<file path="src/rtl/pong_pkg.sv">
// Shared definitions for the pong game controller: state encoding,
// default game parameters and the BCD digit type used for the score.
package pong_pkg;

    typedef enum logic [1:0] {
        IDLE    = 2'd0,
        PLAY    = 2'd1,
        NEWBALL = 2'd2,
        OVER    = 2'd3
    } pong_state_e;

    localparam int DEFAULT_LIVES       = 3;
    localparam int DEFAULT_WAIT_FRAMES = 120;

    typedef logic [3:0] bcd_digit_t;

    // Single BCD digit step, 9 rolls over to 0.
    function automatic bcd_digit_t bcd_inc(input bcd_digit_t d);
        return (d == 4'd9) ? 4'd0 : d + 4'd1;
    endfunction

endpackage

</file>
<file path="src/rtl/bcd_counter2.sv">
// Two-digit BCD counter with synchronous clear and increment-enable,
// wrapping 99 -> 00. Holds the game score.
import pong_pkg::*;

module bcd_counter2 (
    input  logic       clk,
    input  logic       reset,
    input  logic       clr,
    input  logic       inc,
    output bcd_digit_t d1,
    output bcd_digit_t d0
);

    // Clear wins over increment; tens only advance when ones roll over.
    always_ff @(posedge clk or negedge reset) begin
        if (!reset) begin
            d1 <= 4'd0;
            d0 <= 4'd0;
        end else if (clr) begin
            d1 <= 4'd0;
            d0 <= 4'd0;
        end else if (inc) begin
            d0 <= bcd_inc(d0);
            if (d0 == 4'd9)
                d1 <= bcd_inc(d1);
        end
    end

endmodule

</file>
<file path="src/rtl/pong_game_ctrl.sv">
// Pong game controller: sequences IDLE/PLAY/NEWBALL/OVER, keeps score and
// lives, and paces the pauses between balls with a frame-tick timer.
import pong_pkg::*;

module pong_game_ctrl #(
    parameter int LIVES       = DEFAULT_LIVES,
    parameter int WAIT_FRAMES = DEFAULT_WAIT_FRAMES
) (
    input  logic       clk,
    input  logic       reset,
    input  logic       frame_tick,
    input  logic       btn_start,
    input  logic       hit,
    input  logic       miss,
    output logic       graph_still,
    output logic       ball_reset,
    output logic       game_over,
    output logic [3:0] score_d1,
    output logic [3:0] score_d0,
    output logic [1:0] lives,
    output logic [1:0] state
);

    localparam logic [1:0] ST_IDLE    = IDLE;
    localparam logic [1:0] ST_PLAY    = PLAY;
    localparam logic [1:0] ST_NEWBALL = NEWBALL;
    localparam logic [1:0] ST_OVER    = OVER;

    localparam logic [1:0] LIVES_INIT = 2'(LIVES);
    localparam logic [7:0] WAIT_INIT  = 8'(WAIT_FRAMES);

    logic [1:0] state_reg, state_next;
    logic [1:0] lives_reg, lives_next;
    logic [7:0] timer_reg, timer_next;
    logic       btn_prev;
    logic       start_edge;
    logic       ball_reset_next;
    logic       score_clr;
    logic       score_inc;

    assign start_edge = btn_start & ~btn_prev;

    // Next-state logic; a miss outranks a coincident hit, and a timer load
    // only happens in PLAY so it can never collide with a decrement.
    always_comb begin
        state_next      = state_reg;
        lives_next      = lives_reg;
        timer_next      = timer_reg;
        ball_reset_next = 1'b0;
        score_clr       = 1'b0;
        score_inc       = 1'b0;
        case (state_reg)
            ST_IDLE: begin
                if (start_edge) begin
                    state_next      = ST_PLAY;
                    lives_next      = LIVES_INIT;
                    score_clr       = 1'b1;
                    ball_reset_next = 1'b1;
                end
            end
            ST_PLAY: begin
                if (miss) begin
                    timer_next = WAIT_INIT;
                    if (lives_reg > 2'd1) begin
                        lives_next = lives_reg - 2'd1;
                        state_next = ST_NEWBALL;
                    end else begin
                        lives_next = 2'd0;
                        state_next = ST_OVER;
                    end
                end else if (hit) begin
                    score_inc = 1'b1;
                end
            end
            ST_NEWBALL: begin
                if (timer_reg == 8'd0) begin
                    state_next      = ST_PLAY;
                    ball_reset_next = 1'b1;
                end else if (frame_tick) begin
                    timer_next = timer_reg - 8'd1;
                end
            end
            ST_OVER: begin
                if (timer_reg == 8'd0)
                    state_next = ST_IDLE;
                else if (frame_tick)
                    timer_next = timer_reg - 8'd1;
            end
            default: state_next = ST_IDLE;
        endcase
    end

    always_ff @(posedge clk or negedge reset) begin
        if (!reset) begin
            state_reg  <= ST_IDLE;
            lives_reg  <= LIVES_INIT;
            timer_reg  <= 8'd0;
            btn_prev   <= 1'b0;
            ball_reset <= 1'b0;
        end else begin
            state_reg  <= state_next;
            lives_reg  <= lives_next;
            timer_reg  <= timer_next;
            btn_prev   <= btn_start;
            ball_reset <= ball_reset_next;
        end
    end

    bcd_counter2 u_score (
        .clk   (clk),
        .reset (reset),
        .clr   (score_clr),
        .inc   (score_inc),
        .d1    (score_d1),
        .d0    (score_d0)
    );

    assign state       = state_reg;
    assign lives       = lives_reg;
    assign graph_still = (state_reg != ST_PLAY);
    assign game_over   = (state_reg == ST_OVER);

endmodule

</file>
<file path="config.mk">
export PLATFORM = ihp-sg13g2
export DESIGN_NAME = pong_game_ctrl
export DESIGN_NICKNAME = d
export VERILOG_FILES = /design/src/rtl/pong_pkg.sv /design/src/rtl/bcd_counter2.sv /design/src/rtl/pong_game_ctrl.sv
export SDC_FILE = /design/constraint.sdc
export NUM_CORES = 1
export LEC_CHECK = 0
export BUFFER_PORTS_ARGS = -buffer_cell sg13g2_buf_2
export CELL_PAD_IN_SITES_DETAIL_PLACEMENT = 1
export CELL_PAD_IN_SITES_GLOBAL_PLACEMENT = 2
export CORE_MARGIN = 20
export CORE_UTILIZATION = 34
export CTS_BUF_LIST = sg13g2_buf_8
export CTS_CLUSTER_SIZE = 4
export DETAILED_ROUTE_END_ITERATION = 10
export PLACE_DENSITY_LB_ADDON = 0.1
export SLEW_MARGIN = 20
export SYNTH_ARGS = -nofsm -noshare
export SYNTH_HDL_FRONTEND = slang
export SYNTH_SLANG_ARGS = --single-unit
</file>
<file path="constraint.sdc">
create_clock -name clk -period 1 [get_ports clk]
set_input_delay 0 -clock clk [delete_from_list [all_inputs] [get_ports clk]]
set_output_delay 0 -clock clk [all_outputs]
set_load 0.02 [all_outputs]
</file>
* Word level (Yosys, flattened, before mapping)
Index checks and enable logic that the tools add are counted.
** Word-level totals
- Flip-flop bits (word level) :: 22
- Latch bits :: 0
- Memory bits (writable) :: 0
- Memory bits (read-only) :: 0
- Bits of input ports :: 6
- Output and inout port bits :: 15
- Logic and storage cells :: 65
- Memories :: 0
** Operators by class
- $add $sub $neg :: 4
- $mul :: 0
- Div/mod/pow operators :: 0
- Order comparisons :: 1
- Equality and inequality tests :: 12
- Shift operators :: 0
- Multiplexer cells :: 28
- Bitwise operators :: 2
- Reductions and logical operators :: 11
** Operator list (number)
- 4-bit two-way mux :: 7
- 8-bit two-way mux :: 3
- 8-bit case mux with 2 select lines :: 1
- 2-bit two-way mux :: 7
- 4-bit by 1-bit adder with 4-bit output (second input constant) :: 2
- 4-bit == test (second input constant) :: 2
- 8-bit logical NOT :: 1
- 2-bit != test (second input constant) :: 4
- 2-bit case mux with 4 select lines :: 1
- 4-bit AND reduction :: 2
- 2-bit nonzero test :: 4
- 8-bit by 1-bit subtractor with 8-bit output (second input constant) :: 1
- 1-bit two-way mux :: 7
- 2-bit by 1-bit != test with 1-bit output (second input constant) :: 3
- 2-bit == test (second input constant) :: 2
- 2-bit case mux with 2 select lines :: 1
- 3-bit AND reduction :: 1
- 2-bit by 1-bit == test with 1-bit output (second input constant) :: 1
- 2-bit by 1-bit greater-than comparator with 1-bit output (second input constant) :: 1
- 2-bit logical NOT :: 1
- 1-bit case mux with 2 select lines :: 1
- 2-bit AND reduction :: 1
- 2-bit OR reduction :: 1
- 2-bit by 1-bit subtractor with 2-bit output (second input constant) :: 1
- other kinds (2) :: 2

* Logic depth before layout (Yosys ltp)
Gate-level depths: netlist of the first run.
- Word-level depth :: 6
- Mapped depth :: 5
- Mapped depth without buffers :: 4

* Hierarchy
Synthesis of the first run repeated with hierarchy kept, for this count alone.
** Second synthesis, totals
- Cells, all modules :: 130
- Area, all modules :: 2126.4 um^2
** By module, submodules not included
- pong_game_ctrl :: times used 1, cells each 85, area each 1371.6 um^2, sequential area each 685.8 um^2
- bcd_counter2 :: times used 1, cells each 45, area each 754.8 um^2, sequential area each 391.9 um^2

* Least setup slack after synthesis of the first run
Ideal clock, no wire load.
- Path type :: register -> register
- Start point :: register state_reg[0] (netlist: state[0])
- End point :: register u_score.d1[2]
- Library setup time :: 0.118 ns
- Data arrival time :: 0.909 ns
- Required time :: 0.882 ns
- Slack :: -0.027 ns
- Cell stages (with the launch flop) :: 5
- Buffers on the path :: 0
- Clock period less this slack :: 1.027 ns
- Cells stage by stage :: dfrbpq_1 nor2b_2 and4_1 nand3_1 mux2_1
** Between the ends
- Cells in the longest elaborated chain, start to end :: 4
- Elaborated cells on any way between the ends :: 8
- Classes of those cells :: eq/ne (1); mux (3); reduce/logical (4)
** RTL lines
- start, declared :: RTL line pong_game_ctrl.sv:32 : logic [1:0] state_reg, state_next;
- start signal, assigned :: RTL line pong_game_ctrl.sv:101 : state_reg <= state_next;
- 2-bit by 1-bit == test with 1-bit output or 2-bit logical NOT (tied branches) :: RTL line pong_game_ctrl.sv:52 : case (state_reg)
- 1-bit two-way mux :: RTL line pong_game_ctrl.sv:52
- 2-bit nonzero test (no source line)
- 2-bit AND reduction (no source line)
- end signal, assigned :: RTL line bcd_counter2.sv:25 : d1 <= bcd_inc(d1);
- end, declared :: RTL line bcd_counter2.sv:10 : output bcd_digit_t d1,
Several ways; a longest one is shown, not always the timed one.
A chain may end at the register's enable or synchronous reset.

* Worst setup path in the final report of the first run
- Start point :: register timer_reg[0]
- End point :: register state_reg[0] (netlist: state[0])
** Between the ends
- Cells in the longest elaborated chain, start to end :: 3
- Elaborated cells on any way between the ends :: 4
- Classes of those cells :: eq/ne (2); reduce/logical (2)
** RTL lines
- start, declared :: RTL line pong_game_ctrl.sv:34 : logic [7:0] timer_reg, timer_next;
- start signal, assigned :: RTL line pong_game_ctrl.sv:103 : timer_reg <= timer_next;
- 8-bit logical NOT * :: RTL line pong_game_ctrl.sv:76, pong_game_ctrl.sv:84
- 2-bit != test (no source line) or 2-bit by 1-bit != test with 1-bit output (tied branches)
- 4-bit AND reduction (no source line) *
Every way passes the cells marked *; elsewhere a longest branch is shown, timed or not.

==> out/results.ini, run 1 <==
[clock_network]
cts_root_buf=buf_8
cts_made_buffers=5
cts.clk_slew.worst_paths_ns=0.03
clk_path_buf_depth=2
cts_tree=done
htreeDepth=2
clkLatencyLatePin_ns=0.14
cts_num_sinks=22

[cells_and_area]
final_cells=187
diodes=0
nNetsFinal=192
largest_register_ffs=8
layout_common_cells=buf_1, buf_2, dfrbpq_1
stdcell_area_sq_mm=0.00269
layout_commonest_cell=buf_1
syn2layout_area_growth_pct=27.3
layout-drive-gt1-share_pct=22.5
fill_cells=422

[grt]
antenna_found_initial=0
grt_max_degree=9
grt.overflow.total=0
grt_use_total_pct=4.66
grt_pass1_wl_um=7300
grt_pass1_vias=1250

[hold_path]
hp-class=in -> async

[sta]
fin_ws_ns=-0.00913
fin_skew_ns=0.00268
fin_crit_sh_pct=101
worstMarginPinSlew_ns=0.238
slew_headroom_pct=90.5
holdWs_ns=0.109
finalHoldViolCount=0
rsz0062_at_grt=yes
period_minus_slack_ns=1.01
fmax_ghz=0.991
drv_slew=0
finalSetupViolations=1
drv_fanout=0

[route]
wl_um=4620
avgRoutedWirePerCell_um=24.7
drt_first_pass_iters=4
detail-route-antenna-nets=0
drcViolationCount=0
post_drt_via_cell_ratio=6.06
wl_metal4_um=0
vias=1133
metal2_length_um=2320
drt_iter0_markers=24
metal3_length_um=2300

[run]
cap_violations=0

[placed_design]
dpl_cell_area_sq_mm=0.00247
pre_cts_ws_ns=0.0213
place_congestion=0.506
dp_cells=173
port_buffers=20
hpwl_um=3660

[synth]
syn_avg_cell_area_sq_um=16.4
synth-seq-cells=22
yosysSeqAreaShare_pct=51.0
yosys_warnings=1
syn-num-nets=135
netlist_area_sq_mm=0.00211
syn_inst=129
yosys.cell_types.count=26

[critical_path]
required_ns=1.02
critical_path_class=reg -> reg
worstPathArrival_ns=1.03
end_kind=flop
critPathMaxFanout=6
start_kind=flop

[floorplan]
io_pins=21
tapCellCount=0
initial_core_util_pct=35.7
die_w_um=119
die-area_sq_mm=0.0141
coreArea_sq_mm=0.00591
die_h_um=119
placement_rows=20

[outcome]
violations=setup timing
status=finished, violations left

[pwr]
peakVddDrop_mv=20.5
power_density_mw_per_mm2=1240
cellLeakagePower_nw=199

==> layout make-up <==
cell class	instances	area (sq um)	area share [%]
sequential	22	1080	40.3
multi-input combinational	93	971	36.1
timing repair buffer	52	435	16.2
clock buffer	5	118	4.39
inverter	12	65.3	2.43
clock inverter	3	16.3	0.607
==> per-layer routing <==
| metal | up-vias | global-route usage [%] | part of all wire [%] |
|---|---|---|---|
| Metal1 | 597 | - | - |
| Metal2 | 536 | 10.7 | 50 |
| Metal3 | 0 | 8.24 | 50 |
| Metal4 | 0 | 0 | 0 |
| Metal5 | - | 0 | 0 |
==> path summary, 6_finish.rpt <==
check | slack [ns] | depth (start not counted) | to | startpoint
min | 0.11 | 1 | u_score.d0[2] | reset
max | -0.009 | 7 | state[0] | timer_reg[0]
max reg2reg | -0.009 | 7 | state[0] | timer_reg[0]
max in group asynchronous | 0.58 | 2 | timer_reg[7] | reset
min reg2reg | 0.31 | 1 | timer_reg[7] | timer_reg[7]
min in group clk | 0.14 | 4 | timer_reg[7] | frame_tick
==> kinds of logic (layout without fill, tap and decap cells) <==
group / Yosys count / count (layout) / share of synthesized area (%)
AND/OR/NAND/NOR: 60 / 60 / 26.9
multiplexers: 1 / 1 / 0.859
XOR/XNOR: 2 / 2 / 1.37
flip-flops: 22 / 22 / 51.0
AO/OA/AOI/OAI: 30 / 30 / 15.3
buffers and inverters: 14 / 72 / 4.55
==> power by group <==
group          switching, mW  internal, mW
logic                  0.587         0.436
clock network          0.237         0.378
registers              0.117          1.57
==> critical path, cell delays in order (launching register included) <==
cell and delay (ns):
dfrbpq_2 0.18, nor4_2 0.14, buf_4 0.13, buf_1 0.08
buf_2 0.09, nand3_1 0.10, a21oi_2 0.09, nand2b_1 0.08
==> cells in the mapped netlist <==
cell / n / area, sq um
a21o_1: 4 / 50.8
a21o_2: 1 / 14.5
a21oi_1: 10 / 90.7
a221oi_1: 5 / 72.6
a22oi_1: 2 / 21.7
and2_1: 4 / 36.3
and4_1: 1 / 14.5
buf_1: 1 / 7.26
buf_8: 1 / 23.6
dfrbpq_1: 22 / 1080
inv_1: 12 / 65.3
mux2_1: 1 / 18.1
nand2_1: 9 / 65.3
nand2b_1: 3 / 27.2
nand3_1: 11 / 99.8
nand3b_1: 2 / 25.4
nand4_1: 5 / 54.4
nor2_1: 9 / 65.3
nor2b_1: 5 / 45.4
nor2b_2: 1 / 12.7
nor3_1: 5 / 45.4
nor4_1: 1 / 10.9
nor4_2: 1 / 21.8
o21ai_1: 8 / 72.6
or4_1: 3 / 43.5
xnor2_1: 2 / 29.0
==> repair_timing <==
item | 4_1_cts | 5_1_grt
endpoints found under the setup margin | 0 | 7
hold buffers | 1 | 0
hold endpoints to repair | 1 | 0
setup buffers | 0 | 5
resized for setup | 0 | 10
==> through the flow <==
| stage | power, mW | util [%] | TNS (ns) |
|---|---|---|---|
| CTS | 3.30 | 44.4 | 0 |
| floorplan | 2.26 | - | 0 |
| finish | 3.32 | 45.5 | -0.00913 |
| global route | 3.51 | 45.5 | -0.252 |
| global placement | 2.65 | 41.8 | 0 |
| detailed placement | 2.67 | 41.8 | 0 |
No activity file was read; power rests on OpenSTA's default activity.
==> run 2, diff against run 1 <==
--- a/config.mk
+++ b/config.mk
@@ -17,4 +17,5 @@
 export SLEW_MARGIN = 20
 export SYNTH_ARGS = -nofsm -noshare
 export SYNTH_HDL_FRONTEND = slang
+export SYNTH_HIERARCHICAL = 1
 export SYNTH_SLANG_ARGS = --single-unit
==> out/results.ini, run 2 <==
[outcome]
status=finished, violations left
violations=setup timing

[placed_design]
pre_cts_ws_ns=-0.0740  ; -0.0953 ns
dpl_cell_area_sq_mm=0.00253  ; +2.4%
place_congestion=0.482  ; -4.7%
hpwl_um=3450  ; -5.7%
port_buffers=20  ; unchanged
dp_cells=178  ; +2.9%

[synth]
yosysMostFrequentCell=dfrbpq_1
synth_top_area_share_pct=50.7  ; -0.35 points
synth_area_leaders=dfrbpq_1, o21ai_1, nand2_1, nand3_1, nor2_1
yosys_warnings=4  ; +3
netlist_top_cells_count=dfrbpq_1, inv_1, nand2_1
syn-num-nets=136  ; +0.74%
synth-seq-cells=22  ; unchanged
netlist_area_sq_mm=0.00213  ; +0.69%
syn_avg_cell_area_sq_um=16.4  ; about the same
yosysSeqAreaShare_pct=50.7  ; -0.35 points
ys.flop_type=dfrbpq_1
syn_inst=130  ; +0.78%
yosysTopAreaCell=dfrbpq_1
yosys.cell_types.count=29  ; +12%

[clock_network]
clk_path_buf_depth=2  ; unchanged
cts.clk_slew.worst_paths_ns=0.03  ; about the same
cts_made_buffers=5  ; unchanged
cts_num_sinks=22  ; unchanged
htreeDepth=2  ; unchanged
cts_tree=done
cts_root_buf=buf_8
clkLatencyLatePin_ns=0.15  ; about the same

[sta]
fin_crit_sh_pct=106  ; +4.7 points
drv_slew=0  ; unchanged
fin_skew_ns=0.00419  ; +0.00151 ns
tns_ns=-0.134  ; -0.125 ns
period_minus_slack_ns=1.06  ; +0.0471 ns
fmax_ghz=0.947  ; -4.5%
finalSetupViolations=3  ; +2
slew_headroom_pct=91.0  ; +0.47 points
rsz0062_at_grt=yes
finalHoldViolCount=0  ; unchanged
fin_ws_ns=-0.0563  ; -0.0471 ns
worstMarginPinSlew_ns=0.227  ; -0.0117 ns
drv_fanout=0  ; unchanged

[critical_path]
start_kind=flop
r2r-start=state[0]
worstPathArrival_ns=1.08  ; +0.05 ns
worstReg2RegEnd=u_score/d1[2]
critical_path_class=reg -> reg
r2r_setup_slack_ns=-0.06  ; -0.05 ns
critPathMaxFanout=2  ; -4
end_kind=flop
startpoint=state[0]
required_ns=1.03  ; about the same
crit_path_end=u_score/d1[2]
reg2regPathDepth=7  ; unchanged

[cells_and_area]
multiInputGateArea_sq_mm=0.00104  ; +6.9%
seqCellArea_sq_mm=0.00109  ; +0.17%
stdcell_area_sq_mm=0.00286  ; +6.2%
layout_commonest_cell=buf_1
final_cells=196  ; +4.8%
layout-drive-gt1-share_pct=29.1  ; +6.6 points
fill_cells=433  ; +2.6%
largest_register_ffs=8  ; unchanged
nNetsFinal=201  ; +4.7%
diodes=0  ; unchanged
syn2layout_area_growth_pct=34.3
layout_common_cells=buf_1, buf_2, dfrbpq_1

[route]
vias=1127  ; -0.53%
detail-route-antenna-nets=0  ; unchanged
drt_iter0_markers=62  ; +160%
post_drt_via_cell_ratio=5.75  ; -5.1%
drcViolationCount=0  ; unchanged
wl_um=4570  ; -1.1%
drt_first_pass_iters=3  ; -1
avgRoutedWirePerCell_um=23.3  ; -5.6%

[grt]
grt_pass1_vias=1184  ; -5.3%
grt_pass1_wl_um=7010  ; -3.9%
antenna_found_initial=0  ; unchanged
grt.overflow.total=0  ; unchanged
grt_use_total_pct=4.62  ; -0.047 points
grt_max_degree=9  ; unchanged

[hold_path]
hp-class=in -> async

[floorplan]
io_pins=21  ; unchanged
tapCellCount=0  ; unchanged
coreArea_sq_mm=0.00595  ; +0.61%
initial_core_util_pct=35.7  ; about the same
die-area_sq_mm=0.0142  ; +0.45%
die_w_um=119  ; +0.23%
placement_rows=20  ; unchanged
die_h_um=119  ; +0.23%

[pwr]
cellLeakagePower_nw=189  ; -4.8%
peakVddDrop_mv=9.98  ; -51%
power_density_mw_per_mm2=1210  ; -2.4%

[run]
cap_violations=0  ; unchanged

==> run 2: cell count changes after synthesis, sizes merged, moves of 2 or more <==
| cell | change |
|---|---|
| nand3 | -3 |
| a221oi | -3 |
| or2 | +4 |
| a21o | -2 |
| nand3b | -2 |
| nor3 | +2 |
| nand2 | +2 |
| nand2b | +3 |
| nand4 | -4 |
| or4 | -3 |
| nor4 | +5 |
==> run 2: metal layers <==
metal   vias to the layer above  global-route usage, %  wire length, um
Metal1                      600                      -                -
Metal3                        8                   7.34             2060
Metal4                        0                      0               67
Metal5                        -                      0                0
Metal2                      519                   11.7             2440
==> run 2: area by class of cell <==
cell class	instances	share of cell area (%)
repair buffers	59	18.5
multi-input cells	95	36.3
clock buffers	5	4.13
flip-flops and latches	22	38.0
inverters	12	2.48
clock inverters	3	0.572
==> run 2: critical path: stages, from the launching register on <==
cell      delay (ns)
dfrbpq_2        0.18
nor2b_2         0.13
inv_4           0.04
nor3_2          0.08
nand3_1         0.13
nor4_1          0.19
xnor2_1         0.15
nor2_1          0.05
==> run 2: worst min-delay path by stage <==
stage	from	endpoint	slack, ns
floorplan	btn_start	btn_prev	0.03
global placement	btn_start	btn_prev	0.1
detailed placement	btn_start	btn_prev	0.1
CTS	reset	ball_reset	0.10
global route	reset	timer_reg[6]	0.1
finish	reset	timer_reg[6]	0.10
==> run 2: cells by family after synthesis <==
logic type / Yosys count / synth area share, %
buf+inv: 13 / 4.18
flops: 22 / 50.7
mux: 2 / 1.79
compound gates: 25 / 12.4
simple gates: 64 / 28.2
xor+xnor: 4 / 2.73
==> run 2: where the power goes <==
group | internal (mW) | switching [mW]
sequential | 1.57 | 0.126
clock | 0.378 | 0.242
combinational | 0.523 | 0.612
==> run 2: timing repair <==
action,in CTS,in global routing
pin swaps,4,7
hold buffers,1,0
setup endpoints to repair,8,17
resized for setup,2,15
setup buffers,4,6
endpoints found under the hold margin,1,0
==> run 2: stage by stage <==
step / utilization [%] / hold WS (ns) / total power, mW
finish: 48.0 / 0.105 / 3.45
global route: 48.0 / 0.0998 / 3.63
CTS: 46.2 / 0.103 / 3.36
detailed placement: 42.6 / 0.0998 / 2.68
global placement: 42.6 / 0.0982 / 2.66
floorplan: - / 0.0322 / 2.30
==> run 3, diff against run 2 <==
--- a/config.mk
+++ b/config.mk
@@ -5,14 +5,14 @@
 export SDC_FILE = /design/constraint.sdc
 export NUM_CORES = 1
 export LEC_CHECK = 0
-export BUFFER_PORTS_ARGS = -buffer_cell sg13g2_buf_2
 export CELL_PAD_IN_SITES_DETAIL_PLACEMENT = 1
 export CELL_PAD_IN_SITES_GLOBAL_PLACEMENT = 2
 export CORE_MARGIN = 20
-export CORE_UTILIZATION = 34
+export CORE_UTILIZATION = 37
 export CTS_BUF_LIST = sg13g2_buf_8
 export CTS_CLUSTER_SIZE = 4
 export DETAILED_ROUTE_END_ITERATION = 10
+export DONT_BUFFER_PORTS = 1
 export PLACE_DENSITY_LB_ADDON = 0.1
 export SLEW_MARGIN = 20
 export SYNTH_ARGS = -nofsm -noshare
==> out/results.ini, run 3 (synthesis gave the netlist of run 2 again) <==
[critical_path]
r2r-start=state[0]
required_ns=1.02  ; about the same
end_kind=flop
reg2regPathDepth=7  ; unchanged
start_kind=flop
cp_slowest_cell=mux2_1
max_stage_delay_ns=0.20  ; about the same
worstPathArrival_ns=1.08  ; about the same
worstReg2RegEnd=u_score/d1[3]
critPathMaxFanout=2  ; unchanged
crit_top_cell=nor3_2
path_cells=nor2b_2 -> inv_4 -> nor3_2 -> nand3_1 -> nor3_2 -> mux2_1 -> a21oi_2
r2r_setup_slack_ns=-0.06  ; about the same
critical_path_class=reg -> reg

[sta]
fin_crit_sh_pct=106  ; +0.58 points
slew_headroom_pct=90.1  ; -0.85 points
finalSetupViolations=5  ; +2
drv_slew=0  ; unchanged
rsz0062_at_grt=yes
period_minus_slack_ns=1.06  ; +0.00577 ns
finalHoldViolCount=0  ; unchanged
tns_ns=-0.162  ; -0.0284 ns
holdWs_ns=0.00530  ; -0.0992 ns
fmax_ghz=0.942  ; -0.54%
fin_skew_ns=0.00244  ; -0.00176 ns
drv_fanout=0  ; unchanged
fin_ws_ns=-0.0620  ; -0.00577 ns
worstMarginPinSlew_ns=0.248  ; +0.0213 ns

[clock_network]
clk_path_buf_depth=2  ; unchanged
cts_made_buffers=5  ; unchanged
cts_num_sinks=22  ; unchanged
clkLatencyLatePin_ns=0.14  ; about the same
cts_root_buf=buf_8
cts_tree=done
htreeDepth=2  ; unchanged
cts.clk_slew.worst_paths_ns=0.03  ; about the same

[floorplan]
die-area_sq_mm=0.0134  ; -5.4%
placement_rows=19  ; -5.0%
die_w_um=116  ; -2.8%
io_pins=21  ; unchanged
die_h_um=116  ; -2.8%
coreArea_sq_mm=0.00541  ; -9.1%
initial_core_util_pct=39.3  ; +3.6 points
tapCellCount=0  ; unchanged

[outcome]
status=finished, violations left
violations=setup timing

[pwr]
finalPower_mw=3.30  ; -4.2%
power_density_mw_per_mm2=1220  ; +1.1%
peakVddDrop_mv=7.07  ; -29%
cellLeakagePower_nw=164  ; -13%

[placed_design]
pre_cts_ws_ns=-0.0925  ; -0.0185 ns
hpwl_um=3390  ; -1.7%
place_congestion=0.508  ; +5.4%
port_buffers=0  ; -100%
dp_cells=161  ; -9.6%

[grt]
grt_use_total_pct=4.88  ; +0.26 points
grt_pass1_wl_um=7340  ; +4.7%
grt_max_degree=23  ; +14
antenna_found_initial=0  ; unchanged
grt.overflow.total=0  ; unchanged
grt_pass1_vias=1176  ; -0.68%

[route]
wl_um=4770  ; +4.2%
drcViolationCount=0  ; unchanged
vias=1085  ; -3.7%
drt_iter0_markers=20  ; -68%
drt_first_pass_iters=4  ; +1
detail-route-antenna-nets=0  ; unchanged
post_drt_via_cell_ratio=5.96  ; +3.7%
avgRoutedWirePerCell_um=26.2  ; +12%

[cells_and_area]
layout_commonest_cell=buf_1
final_cells=182  ; -7.1%
layout_common_cells=buf_1, dfrbpq_1, inv_1
layout-drive-gt1-share_pct=20.9  ; -8.2 points
largest_register_ffs=8  ; unchanged
nNetsFinal=188  ; -6.5%
diodes=0  ; unchanged
syn2layout_area_growth_pct=27.1

[hold_path]
whs_path_depth=2
hp-start=miss
min_to=timer_reg[7]
hp-class=in -> reg

[run]
cap_violations=0  ; unchanged

[run 3: changes by cell type in the layout (fill, tap and decap cells not counted), sizes merged]
cell	before	now
buf	63	48
dlygate4sd3	1	3
inv	15	14
[run 3: power by group]
| part | switching, mW | total [mW] | internal (mW) |
|---|---|---|---|
| sequential | 0.143 | 1.71 | 1.56 |
| combinational | 0.578 | 0.984 | 0.406 |
| clock | 0.235 | 0.610 | 0.375 |
| total | 0.956 | 3.30 | 2.34 |
[run 3: worst max path at each step]
stage	start	end	slack, ns	cells after the start
after global routing	state[0]	u_score/d1[3]	-0.12	7
final	state[0]	u_score/d1[3]	-0.06	7
after detailed placement	state[0]	u_score/d1[3]	-0.09	7
after global placement	state[0]	u_score/d1[0]	-0.04	8
after floorplan	state[1]	u_score/d1[3]	-0.25	8
after CTS	state[0]	u_score/d1[3]	-0.07	7
[run 3: cell type report]
class / count / area (sq um)
multi-input combinational: 95 / 1050
timing repair buffer: 46 / 376
clock inverter: 2 / 10.9
clock buffer: 5 / 118
fill: 383 / 2710
sequential: 22 / 1080
inverter: 12 / 70.8
[run 3: metal layers]
metal / wire length (um) / GRT usage, %
Metal2: 2520 / 11.8
Metal3: 2240 / 8.16
Metal4: 0 / 0
Metal5: 0 / 0
[run 3: critical path: cells and delay by family (launching register included)]
family,cells,cell delay (ns)
compound gates,1,0.07
buf+inv,1,0.04
flops,1,0.18
mux,1,0.20
simple gates,4,0.46
[run 3: per-stage QoR]
stage | instance area (sq um) | util, %
after floorplan | 2150 | -
after global placement | 2360 | 43.6
after detailed placement | 2360 | 43.6
after CTS | 2610 | 48.3
after global routing | 2700 | 49.9
final | 2700 | 49.9
[run 3: timing repair]
| item | CTS | global route |
|---|---|---|
| setup endpoints to repair | 8 | 22 |
| hold buffers | 3 | 0 |
| gates resized for setup | 5 | 13 |
| pin swaps | 3 | 6 |
| cloned | 0 | 0 |
| setup buffers | 5 | 2 |
| hold endpoints to repair | 24 | 0 |
